### config.mk
export PLATFORM = asap7
export DESIGN_NAME = i2s_rx_multi
export DESIGN_NICKNAME = d
export VERILOG_FILES = /design/src/rtl/i2s_rx_multi.sv
export SDC_FILE = /design/constraint.sdc
export NUM_CORES = 1
export LEC_CHECK = 0
export BUFFER_PORTS_ARGS = -buffer_cell BUFx2_ASAP7_75t_R
export CAP_MARGIN = 30
export CORE_UTILIZATION = 30
export CORNER = BC
export CTS_BUF_LIST = BUFx4_ASAP7_75t_R BUFx8_ASAP7_75t_R BUFx16f_ASAP7_75t_R
export CTS_CLUSTER_SIZE = 10
export DETAILED_ROUTE_END_ITERATION = 8
export GPL_ROUTABILITY_DRIVEN = 0
export GPL_TIMING_DRIVEN = 0
export PLACE_DENSITY = 0.49
export SETUP_SLACK_MARGIN = 40.0
export SYNTH_ARGS = -nofsm -noshare
export SYNTH_HDL_FRONTEND = slang
export SYNTH_SLANG_ARGS = --single-unit
### constraint.sdc
# times in ps, capacitances in fF
create_clock -name SCLK -period 301 [get_ports SCLK]
set_input_delay 75.25 -clock SCLK [delete_from_list [all_inputs] [get_ports SCLK]]
set_output_delay 75.25 -clock SCLK [all_outputs]
set_load 3 [all_outputs]
### src/rtl/i2s_rx_multi.sv
// Stereo I2S / left-justified receiver: MSB-first capture, L/R pairing, sign extension to OUT_WIDTH.
// frame_valid pulses 1 SCLK after the edge that ends a right slot; pure streaming sink, no backpressure.
module i2s_rx_multi #(
    parameter int RESOLUTION = 24,
    parameter int SLOT_BITS  = 32,
    parameter int OUT_WIDTH  = 24
) (
    input  logic                 SCLK,
    input  logic                 RST,
    input  logic                 LRCK,
    input  logic                 data_in,
    input  logic                 mode,
    output logic [OUT_WIDTH-1:0] data_out_L,
    output logic [OUT_WIDTH-1:0] data_out_R,
    output logic                 frame_valid,
    output logic                 slot_err
);
    localparam logic [1:0] SEEK = 2'd0;
    localparam logic [1:0] RX_L = 2'd1;
    localparam logic [1:0] RX_R = 2'd2;
    localparam logic [8:0] RES9  = 9'(RESOLUTION);
    localparam logic [8:0] SLOT9 = 9'(SLOT_BITS);

    logic [1:0]            state, state_n;
    logic                  lr_q, mode_q, first_slot;
    logic [7:0]            pos, pos_n;
    logic [RESOLUTION-1:0] shift, shift_n, l_hold;
    logic                  lr_edge, mode_chg, left_lvl, capture, len_bad;
    logic [8:0]            kidx;

    function automatic logic [OUT_WIDTH-1:0] sxt(input logic [RESOLUTION-1:0] w);
        logic signed [OUT_WIDTH-1:0] r;
        r = OUT_WIDTH'($signed(w));
        return r;
    endfunction

    assign lr_edge  = (LRCK != lr_q);
    assign mode_chg = (mode != mode_q);
    assign left_lvl = (LRCK == mode_q);
    assign pos_n    = lr_edge ? 8'd0 : ((pos == 8'hFF) ? 8'hFF : pos + 8'd1);
    // I2S puts the MSB one cycle after the edge; a negative index wraps high and is ignored
    assign kidx     = {1'b0, pos_n} - {8'd0, ~mode_q};
    assign len_bad  = (({1'b0, pos} + 9'd1) != SLOT9);

    always_comb begin
        state_n = state;
        if (lr_edge) begin
            case (state)
                SEEK:    if (left_lvl) state_n = RX_L;
                RX_L:    state_n = RX_R;
                RX_R:    state_n = RX_L;
                default: state_n = SEEK;
            endcase
        end
        capture = (state_n != SEEK) && (kidx < RES9);
        shift_n = lr_edge ? '0 : shift;
        for (int i = 0; i < RESOLUTION; i++) begin
            if (capture && (kidx == 9'(RESOLUTION - 1 - i))) shift_n[i] = data_in;
        end
    end

    always_ff @(posedge SCLK) begin
        if (RST) begin
            state       <= SEEK;
            lr_q        <= LRCK;
            pos         <= 8'd0;
            shift       <= '0;
            l_hold      <= '0;
            mode_q      <= mode;
            first_slot  <= 1'b0;
            data_out_L  <= '0;
            data_out_R  <= '0;
            frame_valid <= 1'b0;
            slot_err    <= 1'b0;
        end else begin
            lr_q        <= LRCK;
            pos         <= pos_n;
            frame_valid <= 1'b0;
            if (mode_chg) begin
                mode_q <= mode;
                state  <= SEEK;
                l_hold <= '0;
            end else begin
                state <= state_n;
                shift <= shift_n;
                if (lr_edge) begin
                    if (state == RX_L) l_hold <= shift;
                    if (state == RX_R) begin
                        data_out_L  <= sxt(l_hold);
                        data_out_R  <= sxt(shift);
                        frame_valid <= 1'b1;
                    end
                    // the left slot entered from SEEK is exempt from the length check
                    if ((state != SEEK) && !first_slot && len_bad) slot_err <= 1'b1;
                    first_slot <= (state == SEEK) && (state_n == RX_L);
                end
            end
        end
    end
endmodule

==> impl_results.md, run 1 <==
- Row cnt: 58
- Worst Hold End: lr_q$_DFF_P_
- R2R Path Start: pos[1]$_SDFF_PP0_
- Top cells by area, synth: DFFHQNx1, OA211x2, NAND2x1
- P_leak: 58.8 nW
- Initial Util: 30.4%
- Post-synth ARST share: 0%
- Final Slew Violations: 0
- Cts hold-fix bufs: 0
- Post-route minimum period: 271 ps
- Crit path DAT: 315 ps
- Tot Pwr: 997 uW
- Reg2Reg Capture Point: shift[11]$_SDFFE_PP0P_
- Post-DR wirelength/cell: 2.01 um
- Skew-Pair Late Insertion Delay: 51 ps
- Mapped Area: 74.8 sq um
- Unique masters post-synth: 32
- Compound-cell area share of the yosys netlist: 23.6%
- CP max stage delay: 41 ps
- DR pass1 iterations: 3
- Diode count: 0
- Final setup skew: 3.64 ps
- FF-to-FF setup slack: 30 ps
- Outcome: finished clean
- Worst Reg-to-Reg Cells: 11
- Hold path start: LRCK
- Cell with the most instances after synthesis: DFFHQNx1
- Setup TNS: 0 ps
- Area leader, netlist: DFFHQNx1
- NumNets Final: 661
- # DRC: 0
- DR vias: 5,058
- Adder-cell area share of the yosys netlist: 0%
- CP cell instances: BUFx6f > OR5x1 > BUFx6f > OR3x1 > NAND2x1 > OA21x2 > OA211x2 > BUFx6f > AND4x2 > AND3x1 > OR2x2
- Crit. End Element: flip-flop
- RSZ-0062 raised after global routing: yes
- Vias in the first global route: 4,781
- Simple-gate share of the synthesized area: 22.3%
- Final Hold Viols: 0
- Largest net degree at the start of global routing: 21
- IO Pins: 55
- Post-synth top cells: DFFHQNx1, INVx1, OA211x2
- FMAX: 3690 MHz
- First-pass GRT wire length: 2.46 mm
- Iteration-0 DRC count of the detailed router: 93
- I/O Buffers: 54
- Post-Synthesis Cells: 571
- Worst-Margin Slew: 57.5 ps
- Clock buffer depth: 2
- Critical path class: flip-flop to flip-flop
- All-layer global routing usage: 6.06%
- P per Cell Area: 11,500 mW/mm^2
- Die area: 317 sq um
- Final setup fails: 0
- Sequential share of the synthesized area: 43.3%
- Primary FF master, synth: DFFHQNx1
- Grt ovf: 0
- TritonCTS Buffers: 9
- Cell Area, Placed: 82.7 sq um
- Clock Pin Slew Worst Setup and Hold Paths: 26 ps
- Mapped Avg Cell Area: 0.131 sq um
- Max FO, Critical Path: 5
- Hold Path Stages: 1
- Fin area: 87.0 sq um
- Detailed placement HPWL: 1.18 mm
- Chip height: 17.8 um
- Worst EP required: 345 ps
- Share of post-route cells with drive strength above 1: 42.1%
- Clk sinks: 111
- Area share of xor/xnor cells in the synthesized design: 1.29%
- Antenna-violating nets left: 0
- Setup crit start kind: flip-flop
- Worst min path class: input port to flip-flop
- Die width: 17.8 um
- Max-Cap Viols: 0
- Synth warn: 1
- Peak VDD IR: 2.70 mV
- Relative slew slack: 82.0%
- Largest family of logic cells by synthesized area: compound AO/OA/AOI/OAI gates
- H-tree depth: 3
- Final wirelength: 1.56 mm
- Root Buffer: BUFx4
- Synthesized Nets: 576
- Most frequent CP cell: BUFx6f
- Period utilisation layout: 90.1%
- TritonCTS clock tree: built
- Crit path max-delay cell type: DFFHQNx1
- Via density per instance: 6.51
- Yosys top cell area share: 43.3%
- Layout area overhead: 16.3%
- Core area: 246 sq um
- FF+latch count, synth: 111
-- flip-flops by register name (all words and copies together), names as in the netlist --
| register | cells |
|---|---|
| frame_valid | 1 |
| slot_err | 1 |
| l_hold | 24 |
| first_slot | 1 |
| lr_q | 1 |
| pos | 8 |
| shift | 24 |
| data_out_L | 24 |
| mode_q | 1 |
| state | 2 |
| data_out_R | 24 |
-- placed cells by master (no fill, tap or decap), types with 2 or more instances in the layout --
| cell | n |
|---|---|
| OR2x2 | 16 |
| BUFx4 | 10 |
| OA21x2 | 10 |
| AOI21x1 | 3 |
| AND5x2 | 3 |
| BUFx4f | 2 |
| XOR2x2 | 5 |
| BUFx3 | 21 |
| NOR3x1 | 4 |
| AOI211x1 | 22 |
| AND2x2 | 15 |
| NAND2x1 | 76 |
| OA211x2 | 80 |
| BUFx6f | 8 |
| OAI21x1 | 4 |
| OR3x1 | 7 |
| DFFHQNx1 | 111 |
| AO21x1 | 19 |
| AND3x1 | 24 |
| AND4x2 | 2 |
| INVx6 | 3 |
| OR4x1 | 2 |
| NOR2x1 | 11 |
| AO21x2 | 7 |
| BUFx2 | 85 |
| AND4x1 | 10 |
| AND2x4 | 2 |
| INVx1 | 86 |
-- repair_timing --
action / CTS / global route
gates resized for setup: 7 / 3
setup buffers: 16 / 3
endpoints found under the setup margin: 23 / 23
gates cloned: 1 / 0
pin swaps: 12 / 5
-- layout make-up --
class / instances / area, sq um
sequential: 111 / 32.4
buffer: 43 / 3.86
timing repair buffer: 74 / 5.83
inverter: 86 / 3.76
clock inverter: 6 / 0.919
fill: 1210 / 159
multi-input combinational: 331 / 35.9
clock buffer: 10 / 1.02
tap: 116 / 3.38
-- cell families (layout without fill, tap and decap cells) --
family | after synthesis | after routing
and+or+nand+nor | 178 | 178
AOI/OAI and AO/OA | 147 | 147
buffers and inverters | 129 | 219
DFF | 111 | 111
xor gates and xnor gates | 6 | 6
-- how the worst max path moves through the flow --
| stage | endpoint | from | cells past startpoint |
|---|---|---|---|
| after global routing | shift[11]$_SDFFE_PP0P_ | pos[1]$_SDFF_PP0_ | 11 |
| after global placement | shift[3]$_SDFFE_PP0P_ | LRCK | 11 |
| final | shift[11]$_SDFFE_PP0P_ | pos[1]$_SDFF_PP0_ | 11 |
| after floorplan | shift[11]$_SDFFE_PP0P_ | LRCK | 10 |
| after CTS | shift[11]$_SDFFE_PP0P_ | pos[2]$_SDFF_PP0_ | 10 |
| after detailed placement | shift[3]$_SDFFE_PP0P_ | LRCK | 11 |
-- metal layers --
layer  routed length (um)  global-route usage, %  vias up
M1                      -                      -     2089
M7                      0                      0        -
M2                    688                   14.2     2749
M5                     38                   1.95        0
M3                    764                   12.1      181
M6                      0                      0        0
M4                     71                   1.26       39
-- power by group --
group | switching, mW | internal (mW)
combinational | 0.0639 | 0.0470
clock | 0.218 | 0.102
sequential | 0.00427 | 0.561
total | 0.286 | 0.710
-- critical path: cells and delay by family (launching register included) --
| kind | cells | cell delay [ps] |
|---|---|---|
| AOI/OAI and AO/OA | 2 | 42 |
| buffers and inverters | 3 | 48 |
| DFF | 1 | 41 |
| and+or+nand+nor | 6 | 131 |
-- stage by stage --
stage	worst slack, ps	cells	hold slack [ps]	util [%]
after floorplan	19.3	571	46.4	-
after global placement	-10.4	741	46.6	33.6
after detailed placement	-11.3	741	46.5	33.6
after CTS	31.6	774	21.7	35.2
after global routing	24.3	777	20.4	35.4
final	29.8	777	24.5	35.4
Note: power is estimated with default switching activity, not from simulation.
==> inputs of run 2 (changes only) <==
- ABC_CLOCK_PERIOD_IN_PS: default -> 301
- CORE_MARGIN: default -> 0.5
- RECOVER_POWER: default -> 100
==> impl_results.md, run 2 (synthesized netlist as in run 1, its figures left out) <==
- Post-route minimum period: 277 ps (+6.20 ps)
- Clock buffer depth: 2 (unchanged)
- Row cnt: 58 (unchanged)
- Layout Cells excl Fill: 780 (+0.39%)
- Antenna-violating nets left: 0 (unchanged)
- Relative slew slack: 81.3% (-0.72 points)
- CP max stage delay: 37 ps (-4 ps)
- Cell Area, Placed: 82.7 sq um (unchanged)
- M2 Wirelength: 676 um (-1.7%)
- FMAX: 3610 MHz (-2.2%)
- Via density per instance: 6.54 (+0.44%)
- Most frequent cells in the layout: DFFHQNx1, BUFx2, INVx1
- Worst-Margin Slew: 59.8 ps (+2.31 ps)
- P per Cell Area: 11,400 mW/mm^2 (-0.37%)
- Layout area overhead: 15.8%
- Die width: 16.8 um (-5.6%)
- Setup crit start kind: flip-flop
- Critical path class: flip-flop to flip-flop
- Vias in the first global route: 4,773 (-0.17%)
- IO Pins: 55 (unchanged)
- Core area: 246 sq um (unchanged)
- Worst min path class: input port to flip-flop
- First-pass GRT wire length: 2.43 mm (-1.4%)
- Die area: 282 sq um (-11%)
- All-layer global routing usage: 6.81% (+0.75 points)
- M4 wire length: 73 um (+2.8%)
- Final setup skew: 3.82 ps (+0.187 ps)
- Diode count: 0 (unchanged)
- Crit path DAT: 321 ps (+6 ps)
- Initial Util: 30.4% (unchanged)
- TritonCTS Buffers: 9 (unchanged)
- Period utilisation layout: 92.2% (+2.1 points)
- Post-DR wirelength/cell: 1.99 um (-1.0%)
- Max-Cap Viols: 0 (unchanged)
- Worst EP required: 345 ps (about the same)
- Final setup fails: 0 (unchanged)
- Placed cells: 741 (unchanged)
- Clock Pin Slew Worst Setup and Hold Paths: 26 ps (about the same)
- Outcome: finished clean
- Chip height: 16.8 um (-5.6%)
- Final Slew Violations: 0 (unchanged)
- Crit. End Element: flip-flop
- Skew-Pair Late Insertion Delay: 52 ps (about the same)
- # DRC: 0 (unchanged)
- Root Buffer: BUFx4
- Final wirelength: 1.55 mm (-0.64%)
- Share of post-route cells with drive strength above 1: 42.2% (+0.11 points)
- Iteration-0 DRC count of the detailed router: 65 (-30%)
- DR pass1 iterations: 3 (unchanged)
- Detailed placement HPWL: 1.16 mm (-1.8%)
- Final Hold Viols: 0 (unchanged)
- M3 wire len: 763 um (-0.13%)
- I/O Buffers: 54 (unchanged)
- TritonCTS clock tree: built
- Grt ovf: 0 (unchanged)
- Clk sinks: 111 (unchanged)
- Largest net degree at the start of global routing: 21 (unchanged)
- Leading cell type in the layout, fill and taps excluded: DFFHQNx1
- Fin area: 86.6 sq um (-0.44%)
- RSZ-0062 raised after global routing: yes
- Max Used Layer: M5
- CP cell instances: BUFx4 > OR5x1 > BUFx2 > OR3x1 > NAND2x1 > OA21x2 > OA211x2 > BUFx2 > AND5x1 > AO221x1 > OA21x2
- NumNets Final: 664 (+0.45%)
- P_leak: 57.4 nW (-2.5%)
- H-tree depth: 3 (unchanged)
- Max FO, Critical Path: 5 (unchanged)
- Peak VDD IR: 2.64 mV (-2.1%)
- Crit path max-delay cell type: DFFHQNx1
- Cts hold-fix bufs: 0 (unchanged)
- DR vias: 5,100 (+0.83%)
==> run 2: changes by cell type in the layout (fill, tap and decap cells not counted), sizes merged <==
cell,previous run,this run
BUF,127,129
CKINVDC,1,2
==> run 2: power breakdown <==
group	leakage [nW]	switching (mW)	internal [mW]
Clock	1.33	0.218	0.0951
Combinational	37.7	0.0637	0.0463
Sequential	18.3	0.00424	0.561
==> run 2: timing repair <==
item | CTS | global route
resized for setup | 8 | 3
gates cloned | 1 | 0
setup buffers | 14 | 8
endpoints found under the setup margin | 23 | 24
pin swaps | 11 | 11
==> run 2: per-layer routing <==
metal,track usage [%],vias to the layer above
M7,0,-
M4,1.52,40
M1,-,2095
M3,13.7,154
M6,0,0
M5,2.00,0
M2,15.9,2811
==> run 2: final timing paths <==
kind / from / endpoint / slack (ps) / cells after the start
worst min register to register: slot_err$_SDFFE_PP0P_ / slot_err$_SDFFE_PP0P_ / 47 / 2
worst max-delay path: pos[1]$_SDFF_PP0_ / shift[3]$_SDFFE_PP0P_ / 24 / 11
worst max register to register: pos[1]$_SDFF_PP0_ / shift[3]$_SDFFE_PP0P_ / 24 / 11
worst min-delay path: LRCK / lr_q$_DFF_P_ / 24 / 1
==> run 2: final cells by class <==
| type | count | area [sq um] |
|---|---|---|
| well taps | 116 | 3.38 |
| inverters | 86 | 3.76 |
| flip-flops and latches | 111 | 32.4 |
| fillers | 1231 | 159 |
| multi-input cells | 331 | 35.7 |
| clock buffers | 9 | 0.919 |
| clock inverters | 7 | 1.17 |
| plain buffers | 43 | 3.43 |
| repair buffers | 77 | 5.88 |
==> run 2: through the flow <==
step	TNS, ps	hold slack, ps	util, %	power, mW	setup slack [ps]
6_report	0	24.4	35.2	0.989	23.6
5_1_grt	0	20.4	35.2	1.01	14.4
4_1_cts	0	21.7	35.2	0.995	32.6
3_5_place_dp	-149	46.6	33.6	0.692	-11.9
3_3_place_gp	-127	46.8	33.6	0.692	-10.4
2_1_floorplan	0	46.4	-	0.675	19.3
==> run 2: critical path, delay by kind of cell, from the launching register on <==
family / cells / cell delay [ps]
and+or+nand+nor: 4 / 97
AOI/OAI and AO/OA: 4 / 75
buffers and inverters: 3 / 59
DFF: 1 / 37
==> inputs of run 3 (changes only) <==
- BUFFER_PORTS_ARGS: -buffer_cell BUFx2_ASAP7_75t_R -> default
- DONT_BUFFER_PORTS: default -> 1
- PLACE_DENSITY: 0.49 -> 0.47
==> impl_results.md, run 3 (synthesized netlist as in run 1, its figures left out) <==
- Final Slew Violations: 0 (unchanged)
- Clk sinks: 111 (unchanged)
- Share of post-route cells with drive strength above 1: 36.2% (-5.9 points)
- Crit. End Element: flip-flop
- Post-DR wirelength/cell: 2.19 um (+10%)
- Setup crit start kind: flip-flop
- Tot Pwr: 1.00 mW (+1.2%)
- Via density per instance: 6.77 (+3.6%)
- Antenna-violating nets left: 0 (unchanged)
- FMAX: 3600 MHz (about the same)
- Max FO, Critical Path: 6 (+1)
- Crit path DAT: 330 ps (+9 ps)
- Peak VDD IR: 2.50 mV (-5.4%)
- Most frequent cells in the layout: DFFHQNx1, INVx1, OA211x2
- M4 wire length: 83 um (+14%)
- FF-to-FF setup slack: 23 ps (about the same)
- NumNets Final: 607 (-8.6%)
- First-pass GRT wire length: 2.45 mm (+0.82%)
- Grt ovf: 0 (unchanged)
- Final Hold Viols: 0 (unchanged)
- DR pass1 iterations: 3 (unchanged)
- Final setup skew: 3.87 ps (+0.0430 ps)
- Fin util: 33.5% (-1.7 points)
- Critical path class: flip-flop to flip-flop
- Chip height: 16.8 um (unchanged)
- M3 wire len: 752 um (-1.4%)
- Filler cell count: 1,214 (-1.4%)
- IO Pins: 55 (unchanged)
- Relative slew slack: 81.0% (-0.26 points)
- RSZ-0062 raised after global routing: yes
- Period utilisation layout: 92.2% (about the same)
- Setup WS post-layout: 23.4 ps (-0.198 ps)
- Worst min path class: input port to flip-flop
- # DRC: 0 (unchanged)
- DR vias: 4,898 (-4.0%)
- Post-route minimum period: 278 ps (+0.198 ps)
- Skew-Pair Late Insertion Delay: 52 ps (about the same)
- Die width: 16.8 um (unchanged)
- Hold path start: LRCK
- P_leak: 54.2 nW (-5.6%)
- Worst Reg-to-Reg Cells: 11 (unchanged)
- Diode count: 0 (unchanged)
- Iteration-0 DRC count of the detailed router: 129 (+98%)
- Clock buffer depth: 2 (unchanged)
- All-layer global routing usage: 6.95% (+0.14 points)
- Layout area overhead: 10.2%
- P per Cell Area: 12,100 mW/mm^2 (+6.4%)
- Worst-Margin Slew: 60.7 ps (+0.827 ps)
- Core area: 246 sq um (unchanged)
- Initial Util: 30.4% (unchanged)
- Cts hold-fix bufs: 0 (unchanged)
- Outcome: finished clean
- Die area: 282 sq um (unchanged)
- Reg2Reg Capture Point: shift[13]$_SDFFE_PP0P_
- TritonCTS clock tree: built
- Clock Pin Slew Worst Setup and Hold Paths: 24 ps (-2 ps)
- I/O Buffers: 0 (-100%)
- Final setup fails: 0 (unchanged)
- Final wirelength: 1.58 mm (+2.1%)
- Detailed placement HPWL: 1.15 mm (-1.1%)
- Hold Path Stages: 0 (-1)
- Max-Cap Viols: 0 (unchanged)
- Leading cell type in the layout, fill and taps excluded: DFFHQNx1
- Vias in the first global route: 4,561 (-4.4%)
- Largest net degree at the start of global routing: 19 (-9.5%)
- Row cnt: 58 (unchanged)
- R2R Path Start: pos[1]$_SDFF_PP0_
- Setup TNS: 0 ps (unchanged)
- Pre-CTS setup slack: 5.35 ps (+17.2 ps)
- M2 Wirelength: 707 um (+4.6%)
- Root Buffer: BUFx4
- Worst Hold End: lr_q$_DFF_P_
- H-tree depth: 3 (unchanged)
- TritonCTS Buffers: 9 (unchanged)
- Worst EP required: 353 ps (+8 ps)
[run 3: cell types whose count changed in the layout (fill, tap and decap cells not counted), moves of 2 or more]
| cell | before | now |
|---|---|---|
| BUFx6f | 1 | 5 |
| BUFx3 | 18 | 15 |
| INVx6 | 2 | 0 |
| BUFx2 | 99 | 41 |
[run 3: power breakdown]
group	internal, mW	leakage (nW)	switching, mW
logic	0.0440	34.4	0.0620
registers	0.561	18.3	0.00418
clock network	0.128	1.49	0.202
total	0.733	54.2	0.268
[run 3: worst max-delay path: stages, from the launching register on]
cell	delay, ps
DFFHQNx1	37
BUFx4	21
OR5x1	25
BUFx2	19
OA21x2	19
OA21x2	23
NAND2x1	14
OA211x2	27
BUFx6f	15
AND4x1	34
AOI211x1	20
AO21x2	21
[run 3: layout make-up]
cell class                 instances  area [sq um]  area share [%]
buffer                            43          3.59            4.35
clock buffer                      11          1.41            1.72
clock inverter                     5         0.437           0.531
inverter                          86          3.76            4.56
multi-input combinational        331          35.6            43.3
sequential                       111          32.4            39.3
tap                              116          3.38            4.10
timing repair buffer              20          1.81            2.19
[run 3: metrics by stage]
| stage | instances | hold WS (ps) | area, sq um |
|---|---|---|---|
| global placement | 687 | 48.2 | 78.7 |
| floorplan | 571 | 46.4 | 75.3 |
| CTS | 722 | 7.48 | 82.6 |
| global route | 723 | 5.01 | 82.4 |
| detailed placement | 687 | 49.1 | 78.7 |
| finish | 723 | 9.92 | 82.4 |
[run 3: worst max path at each step]
| stage | to | start | depth (start not counted) |
|---|---|---|---|
| floorplan | shift[11]$_SDFFE_PP0P_ | LRCK | 10 |
| global placement | shift[11]$_SDFFE_PP0P_ | LRCK | 10 |
| detailed placement | shift[13]$_SDFFE_PP0P_ | LRCK | 10 |
| CTS | shift[11]$_SDFFE_PP0P_ | pos[1]$_SDFF_PP0_ | 11 |
| global route | shift[13]$_SDFFE_PP0P_ | pos[1]$_SDFF_PP0_ | 11 |
| finish | shift[13]$_SDFFE_PP0P_ | pos[1]$_SDFF_PP0_ | 11 |
[run 3: repair_timing]
action	CTS	global route
setup endpoints to repair	24	23
setup buffers	18	1
cloned	1	0
gates resized for setup	6	4
pin swaps	11	6
hold endpoints to repair	0	0
[run 3: metal layers]
metal | part of all wire (%) | vias to the layer above | global-route usage (%)
M1 | - | 1981 | -
M2 | 45 | 2698 | 16.6
M3 | 47 | 178 | 13.6
M4 | 5.2 | 41 | 1.78
M5 | 2.6 | 0 | 1.91
M6 | 0 | 0 | 0
M7 | 0 | - | 0
